[src/rtl/uart_tx_frame_pkg.sv]
// Shared serial-frame definitions: state encodings for both link directions,
// frame constants and the parity helper used when a byte is latched.
package uart_tx_frame_pkg;

  localparam int   DATA_BITS = 8;
  localparam logic LINE_IDLE = 1'b1;

  typedef enum logic [2:0] {
    RX_IDLE,
    RX_START,
    RX_DATA,
    RX_PARITY,
    RX_STOP
  } rx_state_e;

  typedef enum logic [2:0] {
    TX_IDLE,
    TX_START,
    TX_DATA,
    TX_PARITY,
    TX_STOP
  } tx_state_e;

  function automatic logic frame_parity(input logic [DATA_BITS-1:0] d,
                                        input logic odd);
    return (^d) ^ odd;
  endfunction

endpackage

[src/rtl/uart_tx_frame_baud_tick.sv]
// Bit-time counter: counts 0..CLKS_PER_BIT-1 while enabled and flags the last
// cycle of each bit, plus a look-ahead of that flag for registered outputs.
module tx_baud_tick #(
  parameter int CLKS_PER_BIT = 2
) (
  input  logic clk,
  input  logic rst,
  input  logic en,
  input  logic clr,
  output logic bit_end,
  output logic bit_end_nxt
);

  localparam int CW = (CLKS_PER_BIT > 1) ? $clog2(CLKS_PER_BIT) : 1;
  localparam logic [CW-1:0] LAST = CW'(CLKS_PER_BIT - 1);

  logic [CW-1:0] cnt_q, cnt_d;

  always_comb begin
    bit_end = en && (cnt_q == LAST);
    cnt_d   = cnt_q + CW'(1);
    if (clr || !en || bit_end) cnt_d = '0;
    bit_end_nxt = (cnt_d == LAST);
  end

  always_ff @(posedge clk or posedge rst) begin
    if (rst) cnt_q <= '0;
    else     cnt_q <= cnt_d;
  end

endmodule

[src/rtl/uart_tx_frame.sv]
// Serial frame transmitter: start bit, 8 data bits MSB-first, optional parity,
// then 1 or 2 stop bits, fed by a valid/ready byte handshake.
module uart_tx_frame
  import uart_tx_frame_pkg::*;
#(
  parameter int CLKS_PER_BIT = 2,
  parameter int STOP_BITS    = 2,
  parameter int PARITY_EN    = 1,
  parameter int PARITY_ODD   = 0
) (
  input  logic       clk,
  input  logic       rst,
  input  logic [7:0] in_data,
  input  logic       in_valid,
  output logic       in_ready,
  output logic       tx,
  output logic       busy,
  output logic       done
);

  localparam logic [2:0] LAST_DATA = 3'(DATA_BITS - 1);
  localparam logic       LAST_STOP = 1'(STOP_BITS - 1);

  tx_state_e  state_q, state_d;
  logic [7:0] shift_q, shift_d;
  logic       par_q, par_d;
  logic [2:0] bit_cnt_q, bit_cnt_d;
  logic       stop_cnt_q, stop_cnt_d;
  logic       tx_q, tx_d;
  logic       in_ready_q, in_ready_d;
  logic       busy_q, busy_d;
  logic       done_q, done_d;
  logic       hs, bit_end, bit_end_nxt;

  assign hs = in_valid && in_ready_q;

  tx_baud_tick #(.CLKS_PER_BIT(CLKS_PER_BIT)) u_tick (
    .clk         (clk),
    .rst         (rst),
    .en          (busy_q),
    .clr         (hs),
    .bit_end     (bit_end),
    .bit_end_nxt (bit_end_nxt)
  );

  always_comb begin
    state_d    = state_q;
    shift_d    = shift_q;
    par_d      = par_q;
    bit_cnt_d  = bit_cnt_q;
    stop_cnt_d = stop_cnt_q;
    in_ready_d = in_ready_q;
    busy_d     = busy_q;
    case (state_q)
      TX_IDLE: if (hs) begin
        state_d    = TX_START;
        shift_d    = in_data;
        par_d      = frame_parity(in_data, PARITY_ODD != 0);
        in_ready_d = 1'b0;
        busy_d     = 1'b1;
        bit_cnt_d  = '0;
        stop_cnt_d = 1'b0;
      end
      TX_START: if (bit_end) begin
        state_d   = TX_DATA;
        bit_cnt_d = '0;
      end
      TX_DATA: if (bit_end) begin
        if (bit_cnt_q == LAST_DATA) begin
          state_d    = (PARITY_EN != 0) ? TX_PARITY : TX_STOP;
          stop_cnt_d = 1'b0;
        end else begin
          shift_d   = {shift_q[6:0], 1'b0};
          bit_cnt_d = bit_cnt_q + 3'd1;
        end
      end
      TX_PARITY: if (bit_end) begin
        state_d    = TX_STOP;
        stop_cnt_d = 1'b0;
      end
      TX_STOP: if (bit_end) begin
        if (stop_cnt_q == LAST_STOP) begin
          state_d    = TX_IDLE;
          in_ready_d = 1'b1;
          busy_d     = 1'b0;
        end else begin
          stop_cnt_d = stop_cnt_q + 1'b1;
        end
      end
      default: state_d = TX_IDLE;
    endcase

    // Outputs are computed from the next state so the flops line up with it.
    case (state_d)
      TX_START:  tx_d = 1'b0;
      TX_DATA:   tx_d = shift_d[7];
      TX_PARITY: tx_d = par_d;
      default:   tx_d = LINE_IDLE;
    endcase
    done_d = (state_d == TX_STOP) && (stop_cnt_d == LAST_STOP) && bit_end_nxt;
  end

  always_ff @(posedge clk or posedge rst) begin
    if (rst) begin
      state_q    <= TX_IDLE;
      shift_q    <= '0;
      par_q      <= 1'b0;
      bit_cnt_q  <= '0;
      stop_cnt_q <= 1'b0;
      tx_q       <= LINE_IDLE;
      in_ready_q <= 1'b1;
      busy_q     <= 1'b0;
      done_q     <= 1'b0;
    end else begin
      state_q    <= state_d;
      shift_q    <= shift_d;
      par_q      <= par_d;
      bit_cnt_q  <= bit_cnt_d;
      stop_cnt_q <= stop_cnt_d;
      tx_q       <= tx_d;
      in_ready_q <= in_ready_d;
      busy_q     <= busy_d;
      done_q     <= done_d;
    end
  end

  assign tx       = tx_q;
  assign in_ready = in_ready_q;
  assign busy     = busy_q;
  assign done     = done_q;

endmodule

[config.mk]
export PLATFORM = asap7
export DESIGN_NAME = uart_tx_frame
export DESIGN_NICKNAME = d
export VERILOG_FILES = /design/src/rtl/uart_tx_frame_pkg.sv /design/src/rtl/uart_tx_frame_baud_tick.sv /design/src/rtl/uart_tx_frame.sv
export SDC_FILE = /design/constraint.sdc
export NUM_CORES = 1
export LEC_CHECK = 0
export ABC_AREA = 1
export BUFFER_PORTS_ARGS = -buffer_cell BUFx2_ASAP7_75t_R
export CELL_PAD_IN_SITES_DETAIL_PLACEMENT = 0
export CELL_PAD_IN_SITES_GLOBAL_PLACEMENT = 1
export CORE_MARGIN = 0.75
export CORE_UTILIZATION = 51
export CORNER = WC
export DETAILED_ROUTE_END_ITERATION = 8
export GPL_ROUTABILITY_DRIVEN = 0
export PLACE_DENSITY = 0.88
export SYNTH_ARGS = -nofsm -noshare
export SYNTH_HDL_FRONTEND = slang
export SYNTH_HIERARCHICAL = 1
export SYNTH_MINIMUM_KEEP_SIZE = 0
export SYNTH_SLANG_ARGS = --single-unit
[constraint.sdc]
# times in ps, capacitances in fF
create_clock -name clk -period 1059 [get_ports clk]
set_input_delay 158.85 -clock clk [delete_from_list [all_inputs] [get_ports clk]]
set_output_delay 158.85 -clock clk [all_outputs]
set_load 2 [all_outputs]
# After elaboration in Yosys (flattened, before gate mapping)
# Cells that the tools add are included.
[totals]
regBits = 21
latch_bits = 0
mem_bits_rw = 0
rom_bits = 0
in_bits = 11
out_inout_bits = 4
word_cells = 80
n_memories = 0
[op_classes]
addsub = 3
n_mul = 0
div_mod_pow = 0
order_cmp = 0
eq_ne = 15
shifts = 0
muxes = 36
bitwise_logic = 0
n_reduce_logical = 15
[ops]
columns = ["op", "n"]
rows = [
  ["$mux 3", 11],
  ["$mux 8", 3],
  ["$pmux 8 s2", 1],
  ["$mux 1", 15],
  ["$pmux 3 s5", 1],
  ["$eq 3x2->1 const B", 4],
  ["$ne 2x2->1 const B", 5],
  ["$eq 3x3->1 const B", 3],
  ["$pmux 3 s3", 1],
  ["$reduce_and 4->1", 2],
  ["$reduce_xor 8->1", 1],
  ["$eq 3x1->1 const B", 2],
  ["$reduce_and 5->1", 1],
  ["$logic_and 1x1->1", 4],
  ["$pmux 1 s2", 2],
  ["$pmux 1 s4", 1],
  ["$reduce_bool 2->1", 2],
  ["$add 3x1->3 const B", 1],
  ["$logic_not 3->1", 1],
  ["$pmux 1 s3", 1],
  ["$reduce_bool 3->1", 1],
  ["$add 1x1->1 const B", 2],
  ["$logic_or 1x1->1", 2],
  ["$ne 2x1->1 const B", 1],
  ["$logic_not 1->1", 1],
]

# Logic depth before layout (Yosys ltp)
# Gate-level depths: netlist (run 1).
[depth]
word_depth = 7
depth_mapped = 10
ltp_nobuf = 10

# By module
# Netlist (run 1), hierarchy kept.
[by_module_without_submodules]
columns = ["module", "instances", "cells_per_inst", "area_per_inst_um2", "seq_area_each_um2"]
rows = [
  ["uart_tx_frame", 1, 130, 19.012, 7.582],
  ["tx_baud_tick", 1, 7, 0.904, 0.379],
]

# Least setup slack after synthesis (run 1)
# No wires, ideal clock.
[synth_timing]
path_type = "reg-to-reg"
from = "register busy_q, in the netlist busy"
to = "register tx_q, in the netlist tx"
arrival_time_ps = 387.7
t_required_ps = 1022.3
setup_slack_ps = 634.6
path_stages_with_launch = 11
period_less_slack_ps = 424.4
cell_sequence = "DFFASRHQNx1 > INVx1 > INVx2 > NOR2x1 > INVx3 > OR3x1 > AND3x1 > BUFx3 > INVx1 > OAI21x1 > OAI21x1"
[synth_between]
elab_chain_len = 5
elab_cells_between_ends = 12
[synth_lines]
columns = ["item", "line", "source"]
rows = [
  ["start, declared", "uart_tx_frame.sv:31", "logic busy_q, busy_d;"],
  ["start signal, assigned", "uart_tx_frame.sv:122", "busy_q <= busy_d;"],
  ["$logic_and 1x1->1 (*)", "uart_tx_frame_baud_tick.sv:20", "bit_end = en && (cnt_q == LAST);"],
  ["via bit_end", "uart_tx_frame.sv:33", "logic hs, bit_end, bit_end_nxt;"],
  ["$mux 3 (on tied branches)", "-", ""],
  ["$pmux 3 s5 (*)", "uart_tx_frame.sv:54", "case (state_q)"],
  ["via state_d[1]", "uart_tx_frame.sv:24", "tx_state_e state_q, state_d;"],
  ["$eq 3x2->1 or $eq 3x1->1 (tied branches)", "uart_tx_frame.sv:94", "case (state_d)"],
  ["$pmux 1 s3 (*)", "uart_tx_frame.sv:94", ""],
  ["via tx_d", "uart_tx_frame.sv:29", "logic tx_q, tx_d;"],
  ["end signal, assigned", "uart_tx_frame.sv:120", "tx_q <= tx_d;"],
  ["end, declared", "uart_tx_frame.sv:29", ""],
]
# The timed path passes the listed nets; every way through them passes the cells marked *. The select of a mux whose other input is x is not followed.
# A chain may end at the register's enable or synchronous reset.

# Worst setup path in the final report (run 1)
[layout_timing]
from = "register state_q[1]"
to = "register shift_q[0]"
[layout_between]
elab_chain_len = 3
elab_cells_between_ends = 8
[layout_lines]
columns = ["item", "line", "source"]
rows = [
  ["start, declared", "uart_tx_frame.sv:24", ""],
  ["start signal, assigned", "uart_tx_frame.sv:115", "state_q <= state_d;"],
  ["$eq 3x2->1 or $logic_not 3->1 (tied branches)", "uart_tx_frame.sv:54", ""],
  ["$ne 2x2->1 (no line) (tied with other cells)", "-", ""],
  ["$reduce_and 4->1 (no line)", "-", ""],
  ["end signal, assigned", "uart_tx_frame.sv:116", "shift_q <= shift_d;"],
  ["end, declared", "uart_tx_frame.sv:25", "logic [7:0] shift_q, shift_d;"],
]
# Parallel ways exist; a longest one is shown, timed or not.

==> results of run 1 <==
cell type report:
type | count | area share (%)
tap | 44 | 5.67
timing repair buffer | 15 | 4.83
clock buffer | 4 | 1.29
inverter | 29 | 6.51
multi-input combinational | 80 | 42.5
tie | 21 | 4.06
sequential | 21 | 35.2
power by group through the flow:
stage	logic [uW]	registers (uW)	clock network (uW)
finish	63.5	37.0	8.32
global placement	63.2	37.4	0
CTS	64.0	37.1	8.49
floorplan	65.8	34.2	0
detailed placement	64.0	37.6	0
global route	67.5	37.8	9.25
kinds of logic after synthesis:
kind of cell / count (synthesis) / synth area share, %
compound gates: 36 / 21.3
buf+inv: 34 / 11.3
other cells: 2 / 0.439
flops: 21 / 40.0
xor+xnor: 8 / 6.44
simple gates: 36 / 20.5
routing by layer:
layer	vias to the layer above	track usage, %
M6	0	0
M4	15	1.64
M1	469	-
M7	-	0
M2	651	14.9
M3	41	12.4
M5	0	2.11
worst paths after layout:
| kind | slack [ps] | cells after the start | endpoint |
|---|---|---|---|
| setup / recovery | 592 | 5 | shift_q[0]$_DFFE_PP0P_ |
| min in group clk | 82 | 1 | shift_q[5]$_DFFE_PP0P_ |
| hold reg to reg | 82 | 1 | shift_q[5]$_DFFE_PP0P_ |
| max in group asynchronous | 846 | 3 | tx$_DFF_PP1_ |
| hold / removal | 82 | 2 | u_tick/cnt_q$_DFF_PP0_ |
| setup reg to reg | 592 | 5 | shift_q[0]$_DFFE_PP0P_ |
worst max-delay path, stage by stage (launching register included):
cell	delay, ps
DFFASRHQNx1	161
NAND3x2	77
NOR2x2	67
AO21x1	80
NOR2x1	24
AO21x2	29
state kept, by name, indices dropped and copies added, names as in the netlist:
register,flops
busy,1
par_q,1
bit_cnt_q,3
u_tick/cnt_q,1
done,1
tx,1
state_q,3
shift_q,8
stop_cnt_q,1
in_ready,1
cells in the final DEF, fill, tap and decap left out, types with 2 or more instances in the layout:
cell type,synthesis,routed
OR3x1,2,2
BUFx2,0,19
INVx2,3,3
NOR2x2,5,5
AO21x1,5,5
XOR2x2,8,8
NAND2x2,6,6
AO21x2,2,2
AOI21x1,6,6
OAI22x1,2,2
AND2x2,4,4
NOR2x1,12,12
INVx1,22,22
NAND2x1,2,2
AOI22x1,6,6
AND3x1,2,2
DFFASRHQNx1,21,21
INVx3,2,2
OAI21x1,14,14
TIEHIx1,2,21
per-stage QoR:
step                util, %  cells  area (um^2)  worst slack (ps)
floorplan                 -    156         20.7               635
global placement       60.6    210         22.3               611
detailed placement     60.6    210         22.3               600
CTS                    61.3    214         22.6               592
global route           61.3    214         22.6               576
finish                 61.3    214         22.6               592
==> flow_metrics.tcl, run 1 <==
set metrics [dict create \
    startpoint "state_q[1]$_DFF_PP0_" \
    ios 15 \
    worst_slew_pin_slew_ps 161 \
    final.period_utilization_pct 44.1 \
    netlist-cell-type-count 28 \
    peakVddDrop_mv 1.29 \
    dr.first_iter.drc_count 24 \
    ys_ff_latch 21 \
    period_minus_slack_ps 467 \
    run_status "complete, no violations" \
    maxSlewViolCount 0 \
    grt_max_degree 21 \
    cts_tree "done" \
    wl_um 273 \
    grt_first_pass_wirelength_um 471 \
    fp.dieH_um 7.75 \
    ys_top_cells_by_area "DFFASRHQNx1 (40%), OAI21x1 (8.2%), XOR2x2 (6.4%)" \
    syn_inst 137 \
    p_switching_uw 52.3 \
    start_util_pct 54.0 \
    cts_setup_buffers 0 \
    async_flop_share_pct 100 \
    ys.flop_type "DFFASRHQNx1" \
    wl_m4_um 18 \
    cp-end-kind "flop" \
    rows 22 \
    nFillCells 215 \
    drcViolationCount 0 \
    yosys_warnings 33 \
    grt_util_all_layers_pct 6.37 \
    path_class "flop to flop" \
    hold_slack_ps 81.9 \
    hold_viol_final 0 \
    core_area_um2 36.9 \
    synth_common_cells "INVx1 (22), DFFASRHQNx1 (21), OAI21x1 (14)" \
    worstReg2RegStart "state_q[1]$_DFF_PP0_" \
    vias 1176 \
    top_layer "M5" \
    power.leakage_uw 0.207 \
    antenna_cells 0 \
    syn2layout_area_growth_pct 13.6 \
    first_global_vias 1128 \
    die_w_um 7.75 \
    cts-root-buf "BUFx2" \
    syn_avg_cell_area_um2 0.145 \
    clock-sinks 21 \
    p_int_uw 56.3 \
    setup_viol 0 \
    hold_path.class "input port to async pin" \
    seqCellArea_um2 7.96 \
    cts_resized 0 \
    clk_pin_slew_ps 53 \
    drt-m2-wl_um 108 \
    path_max_fanout 12 \
    synth_top_area_share_pct 40.0 \
    hpwl_um 228 \
    multi_input_area_um2 9.61 \
    p_seq_share_pct 34.0 \
    port_buffers 14 \
    startpoint_type "flop" \
    fmax_mhz 2140 \
    setup_tns_ps 0 \
    cts_max_level 1 \
    worst_ep_required_time_ps 1103 \
    grt_overflow 0 \
    clockBufferDepth 2 \
    pwr-share-clk_pct 7.6 \
    yosysTopAreaCell "DFFASRHQNx1" \
    numCtsBuffers 3 \
    yosysMostFrequentCell "INVx1" \
    nets 182 \
    rsz0062_at_grt "no" \
    wl_m3_um 135 \
    dieArea_um2 60.0 \
    power_frac_comb_pct 58.3 \
    routedWlPerCell_um 1.28 \
    first_pass_iters 2 \
    holdBufCountCts 0 \
    yosysSeqAreaShare_pct 40.0 \
    drv_cap 0 \
    power_density_nw_per_um2 4810 \
    slew_headroom_pct 49.7 \
    fin_skew_ps 6.00 \
    clk_latency_ps 69 \
    drive_gt1_share_pct 31.8 \
    netlist_area_um2 19.9 \
    power_uw 109 \
    cp.arrival_ps 511 \
    viasPerCell 5.50 \
    ant_nets 0 \
    p_sw_share_pct 48.1 \
]
Note: power is estimated with default switching activity, not from simulation.
==> run 2: changes to the inputs <==
--- a/config.mk
+++ b/config.mk
@@ -10,11 +10,11 @@
 export CELL_PAD_IN_SITES_DETAIL_PLACEMENT = 0
 export CELL_PAD_IN_SITES_GLOBAL_PLACEMENT = 1
 export CORE_MARGIN = 0.75
-export CORE_UTILIZATION = 51
+export CORE_UTILIZATION = 43
 export CORNER = WC
 export DETAILED_ROUTE_END_ITERATION = 8
 export GPL_ROUTABILITY_DRIVEN = 0
-export PLACE_DENSITY = 0.88
+export PLACE_DENSITY = 0.8
 export SYNTH_ARGS = -nofsm -noshare
 export SYNTH_HDL_FRONTEND = slang
 export SYNTH_HIERARCHICAL = 1
==> constraint.sdc (replaced) <==
# times in ps, capacitances in fF
create_clock -name clk -period 410 [get_ports clk]
set_input_delay 61.5 -clock clk [delete_from_list [all_inputs] [get_ports clk]]
set_output_delay 61.5 -clock clk [all_outputs]
set_load 2 [all_outputs]
==> flow_metrics.tcl, run 2 (synthesis gave the netlist of run 1 again) <==
set metrics [dict create \
    routedWlPerCell_um 1.28 \
    run_status "complete, no violations" \
    rsz0062_at_grt "no" \
    fin_ws_ps 25.5 \
    fp.dieH_um 8.31 \
    drcViolationCount 0 \
    drive_gt1_share_pct 35.4 \
    cts_tree "done" \
    port_buffers 14 \
    largest_register_ffs 8 \
    drt-m2-wl_um 119 \
    setup_viol 0 \
    power_density_nw_per_um2 12700 \
    hold_path.class "input port to async pin" \
    cts_resized 0 \
    period_minus_slack_ps 384 \
    ant_nets 0 \
    regMostFlops "shift_q" \
    syn2layout_area_growth_pct 17.9 \
    r2r_cells 5 \
    wl_um 289 \
    hold_slack_ps 9.41 \
    peakVddDrop_mv 2.47 \
    cts-root-buf "BUFx2" \
    final.period_utilization_pct 93.8 \
    ios 15 \
    final_cell_mix "BUFx2 (26), INVx1 (21), DFFASRHQNx1 (21), TIEHIx1 (21), OAI21x1 (14)" \
    viasPerCell 5.32 \
    first_global_vias 1246 \
    startpoint_type "flop" \
    fmax_mhz 2600 \
    grt_max_degree 17 \
    worst_ep_required_time_ps 452 \
    hold_viol_final 0 \
    power.leakage_uw 0.221 \
    clk_latency_ps 70 \
    nets 190 \
    grt_overflow 0 \
    slew_headroom_pct 31.3 \
    grt_util_all_layers_pct 6.07 \
    maxSlewViolCount 0 \
    vias 1203 \
    grt_first_pass_wirelength_um 529 \
    slowest_stage "DFFASRHQNx1" \
    first_pass_iters 3 \
    clock-sinks 21 \
    wl_m4_um 14 \
    cp-end-kind "flop" \
    utilization_pct 53.7 \
    antenna_cells 0 \
    slowest_delay_ps 146 \
    hpwl_um 245 \
    path_max_fanout 6 \
    clockBufferDepth 2 \
    worst_slew_pin_slew_ps 220 \
    startpoint "state_q[2]$_DFF_PP0_" \
    die_w_um 8.31 \
    dieArea_um2 69.0 \
    core_area_um2 43.7 \
    dp_slack_ps 30.2 \
    rows 24 \
    drv_cap 0 \
    clk_pin_slew_ps 54 \
    largest_registers "shift_q x8, bit_cnt_q x3, state_q x3" \
    numCtsBuffers 3 \
    crit_chain "NAND2x2, NOR2x2, AO21x1, BUFx2, OAI21x1" \
    dr.first_iter.drc_count 33 \
    fin_skew_ps 7.38 \
    wl_m3_um 141 \
    start_util_pct 45.5 \
    setup_tns_ps 0 \
    worstReg2RegStart "state_q[2]$_DFF_PP0_" \
    cp.arrival_ps 427 \
    final_common_cell "BUFx2" \
    path_class "flop to flop" \
    fin_area_um2 23.5 \
    dpl_cell_area_um2 23.0 \
    cts_max_level 1 \
]
==> run 2: changes by cell type in the layout (fill, tap and decap cells not counted), sizes merged <==
cell / delta
BUF: +8
==> run 2: worst paths after layout <==
path / slack (ps) / end
setup / recovery: 26 / shift_q[6]$_DFFE_PP0P_
hold / removal: 9 / u_tick/cnt_q$_DFF_PP0_
setup reg to reg: 26 / shift_q[6]$_DFFE_PP0P_
hold reg to reg: 80 / shift_q[5]$_DFFE_PP0P_
max in group asynchronous: 215 / state_q[2]$_DFF_PP0_
min in group clk: 13 / shift_q[2]$_DFFE_PP0P_
==> run 2: cell type report <==
type	instances	area, um^2
Sequential cell	21	7.96
Timing Repair Buffer	23	1.68
Tap cell	48	1.40
Tie cell	21	0.919
Multi-Input combinational cell	80	9.61
Fill cell	253	20.3
Inverter	29	1.49
Clock buffer	4	0.423
==> run 2: timing repair <==
action	CTS	global route
hold endpoints to repair	1	0
hold buffers	1	0
setup buffers	0	0
==> run 2: power breakdown <==
group | internal, uW | switching (uW) | leakage, uW | total (uW)
clock | 13.9 | 14.6 | 0.00707 | 28.5
sequential | 72.1 | 19.1 | 0.0459 | 91.3
combinational | 72.0 | 105 | 0.168 | 178
total | 158 | 139 | 0.221 | 297
==> run 2: layer usage <==
layer | share of wire [%] | vias up | GRT usage [%]
M7 | 0 | - | 0
M1 | - | 485 | -
M5 | 4.5 | 0 | 2.89
M6 | 0 | 0 | 0
M2 | 41 | 661 | 14.3
M3 | 49 | 44 | 11.3
M4 | 4.8 | 13 | 1.28
==> run 2: through the flow <==
stage	total power (uW)	std cells
floorplan	258	156
global placement	269	221
detailed placement	272	221
CTS	300	226
global route	313	226
finish	297	226
==> run 2: critical path: cells and delay by family (launching register included) <==
family | cells | cell delay [ps]
compound gates | 2 | 74
buf+inv | 1 | 48
flops | 1 | 146
simple gates | 2 | 86
==> run 3: changes to the inputs <==
--- a/config.mk
+++ b/config.mk
@@ -9,6 +9,7 @@
 export BUFFER_PORTS_ARGS = -buffer_cell BUFx2_ASAP7_75t_R
 export CELL_PAD_IN_SITES_DETAIL_PLACEMENT = 0
 export CELL_PAD_IN_SITES_GLOBAL_PLACEMENT = 1
+export CORE_ASPECT_RATIO = 0.8
 export CORE_MARGIN = 0.75
 export CORE_UTILIZATION = 43
 export CORNER = WC
==> flow_metrics.tcl, run 3 (synthesis gave the netlist of run 1 again) <==
set metrics [dict create \
    slowest_delay_ps 108 \
    layout.cells.non_filler 222 \
    antenna_cells 0 \
    ios 15 \
    nFillCells 251 \
    dieArea_um2 69.1 \
    cp.arrival_ps 430 \
    largest_registers "shift_q x8, bit_cnt_q x3, state_q x3" \
    final_common_cell "BUFx2" \
    slew_headroom_pct 60.1 \
    cp_common_cell "INVx2" \
    setup_tns_ps 0 \
    rows 22 \
    grt_max_degree 13 \
    rsz0062_at_grt "no" \
    dr.first_iter.drc_count 7 \
    cp-end-kind "flop" \
    dpl.cell_count 217 \
    grt_overflow 0 \
    worst_slew_pin_slew_ps 128 \
    first_pass_iters 2 \
    power_density_nw_per_um2 12600 \
    ant_nets 0 \
    clk_pin_slew_ps 57 \
    hpwl_um 245 \
    peakVddDrop_mv 3.74 \
    fmax_mhz 2560 \
    port_buffers 14 \
    dp_slack_ps 29.9 \
    core_area_um2 44.9 \
    clk_latency_ps 70 \
    cts_tree "done" \
    grt_util_all_layers_pct 5.88 \
    setup_viol 0 \
    cts-root-buf "BUFx2" \
    path_class "flop to flop" \
    fin_skew_ps 8.16 \
    regMostFlops "shift_q" \
    cts_max_level 1 \
    first_global_vias 1165 \
    vias 1226 \
    drive_gt1_share_pct 35.4 \
    start_util_pct 44.4 \
    path_max_fanout 7 \
    clockBufferDepth 2 \
    slowest_stage "DFFASRHQNx1" \
    wl_um 289 \
    viasPerCell 5.52 \
    largest_register_ffs 8 \
    drcViolationCount 0 \
    power.leakage_uw 0.218 \
    cpLargestDelayFamily "compound AO/OA/AOI/OAI gates" \
    crit_chain "INVx2, INVx2, NOR2x1, INVx3, AOI21x1, AO21x1, BUFx3, OAI21x1" \
    fin_ws_ps 19.3 \
    final.period_utilization_pct 95.3 \
    die_w_um 9.11 \
    worst_ep_required_time_ps 449 \
    period_minus_slack_ps 391 \
    startpoint_type "flop" \
    routedWlPerCell_um 1.30 \
    maxSlewViolCount 0 \
    syn2layout_area_growth_pct 16.7 \
    drv_cap 0 \
    final_cell_mix "BUFx2 (26), INVx1 (21), DFFASRHQNx1 (21), TIEHIx1 (21), OAI21x1 (14)" \
    grt_first_pass_wirelength_um 503 \
    fp.dieH_um 7.59 \
    clock-sinks 21 \
    hold_path.class "input port to async pin" \
    numCtsBuffers 3 \
    critical_path_buf_inv_count 4 \
    hold_viol_final 0 \
    nets 190 \
    run_status "complete, no violations" \
]
-- run 3: routing by layer --
layer	wire [um]	global-route usage, %	vias to the layer above
M1	-	-	485
M2	116	13.3	679
M3	143	11.8	49
M4	20	2.23	13
M5	8	1.25	0
M6	0	0	0
M7	0	0	-
-- run 3: tightest hold or removal path, delay by kind of cell --
family                 cells  cell delay [ps]
buffers and inverters      3               62
-- run 3: metrics by stage --
stage | instance area (um^2) | power (uW) | hold WS (ps) | utilization, %
floorplan | 20.8 | 258 | 39.4 | -
global placement | 22.9 | 270 | 67.9 | 50.9
detailed placement | 22.9 | 273 | 68.4 | 50.9
CTS | 23.2 | 294 | 6.73 | 51.8
global route | 23.2 | 307 | 2.49 | 51.8
finish | 23.2 | 292 | 7.17 | 51.8
-- run 3: report_power, final --
group          total [uW]  leakage [uW]  switching [uW]  internal, uW
sequential           91.2        0.0459            19.1          72.1
combinational         179         0.168             106          72.6
clock                21.9       0.00377            14.1          7.75
total                 292         0.218             139           152
-- run 3: area by class of cell --
class	count	area (um^2)	share of cell area, %
tie	21	0.919	3.95
inverter	29	1.49	6.40
multi-input combinational	80	9.61	41.3
clock buffer	4	0.292	1.25
tap	44	1.28	5.52
timing repair buffer	23	1.69	7.28
sequential	21	7.96	34.3
-- run 3: what timing repair did --
item	in CTS	in global routing
setup buffers	0	0
endpoints found under the setup margin	0	0
hold buffers	1	0
endpoints found under the hold margin	1	0
gates resized for setup	0	0
-- run 3: path summary, 6_finish.rpt --
kind,startpoint,end,slack (ps),cells after the start
max in group asynchronous,rst,shift_q[2]$_DFFE_PP0P_,248,4
setup / recovery,busy$_DFFE_PP0P_,shift_q[3]$_DFFE_PP0P_,19,8
min in group clk,in_data[4],shift_q[4]$_DFFE_PP0P_,17,3
hold / removal,rst,u_tick/cnt_q$_DFF_PP0_,7,3
setup reg to reg,busy$_DFFE_PP0P_,shift_q[3]$_DFFE_PP0P_,19,8
hold reg to reg,shift_q[2]$_DFFE_PP0P_,shift_q[2]$_DFFE_PP0P_,81,1
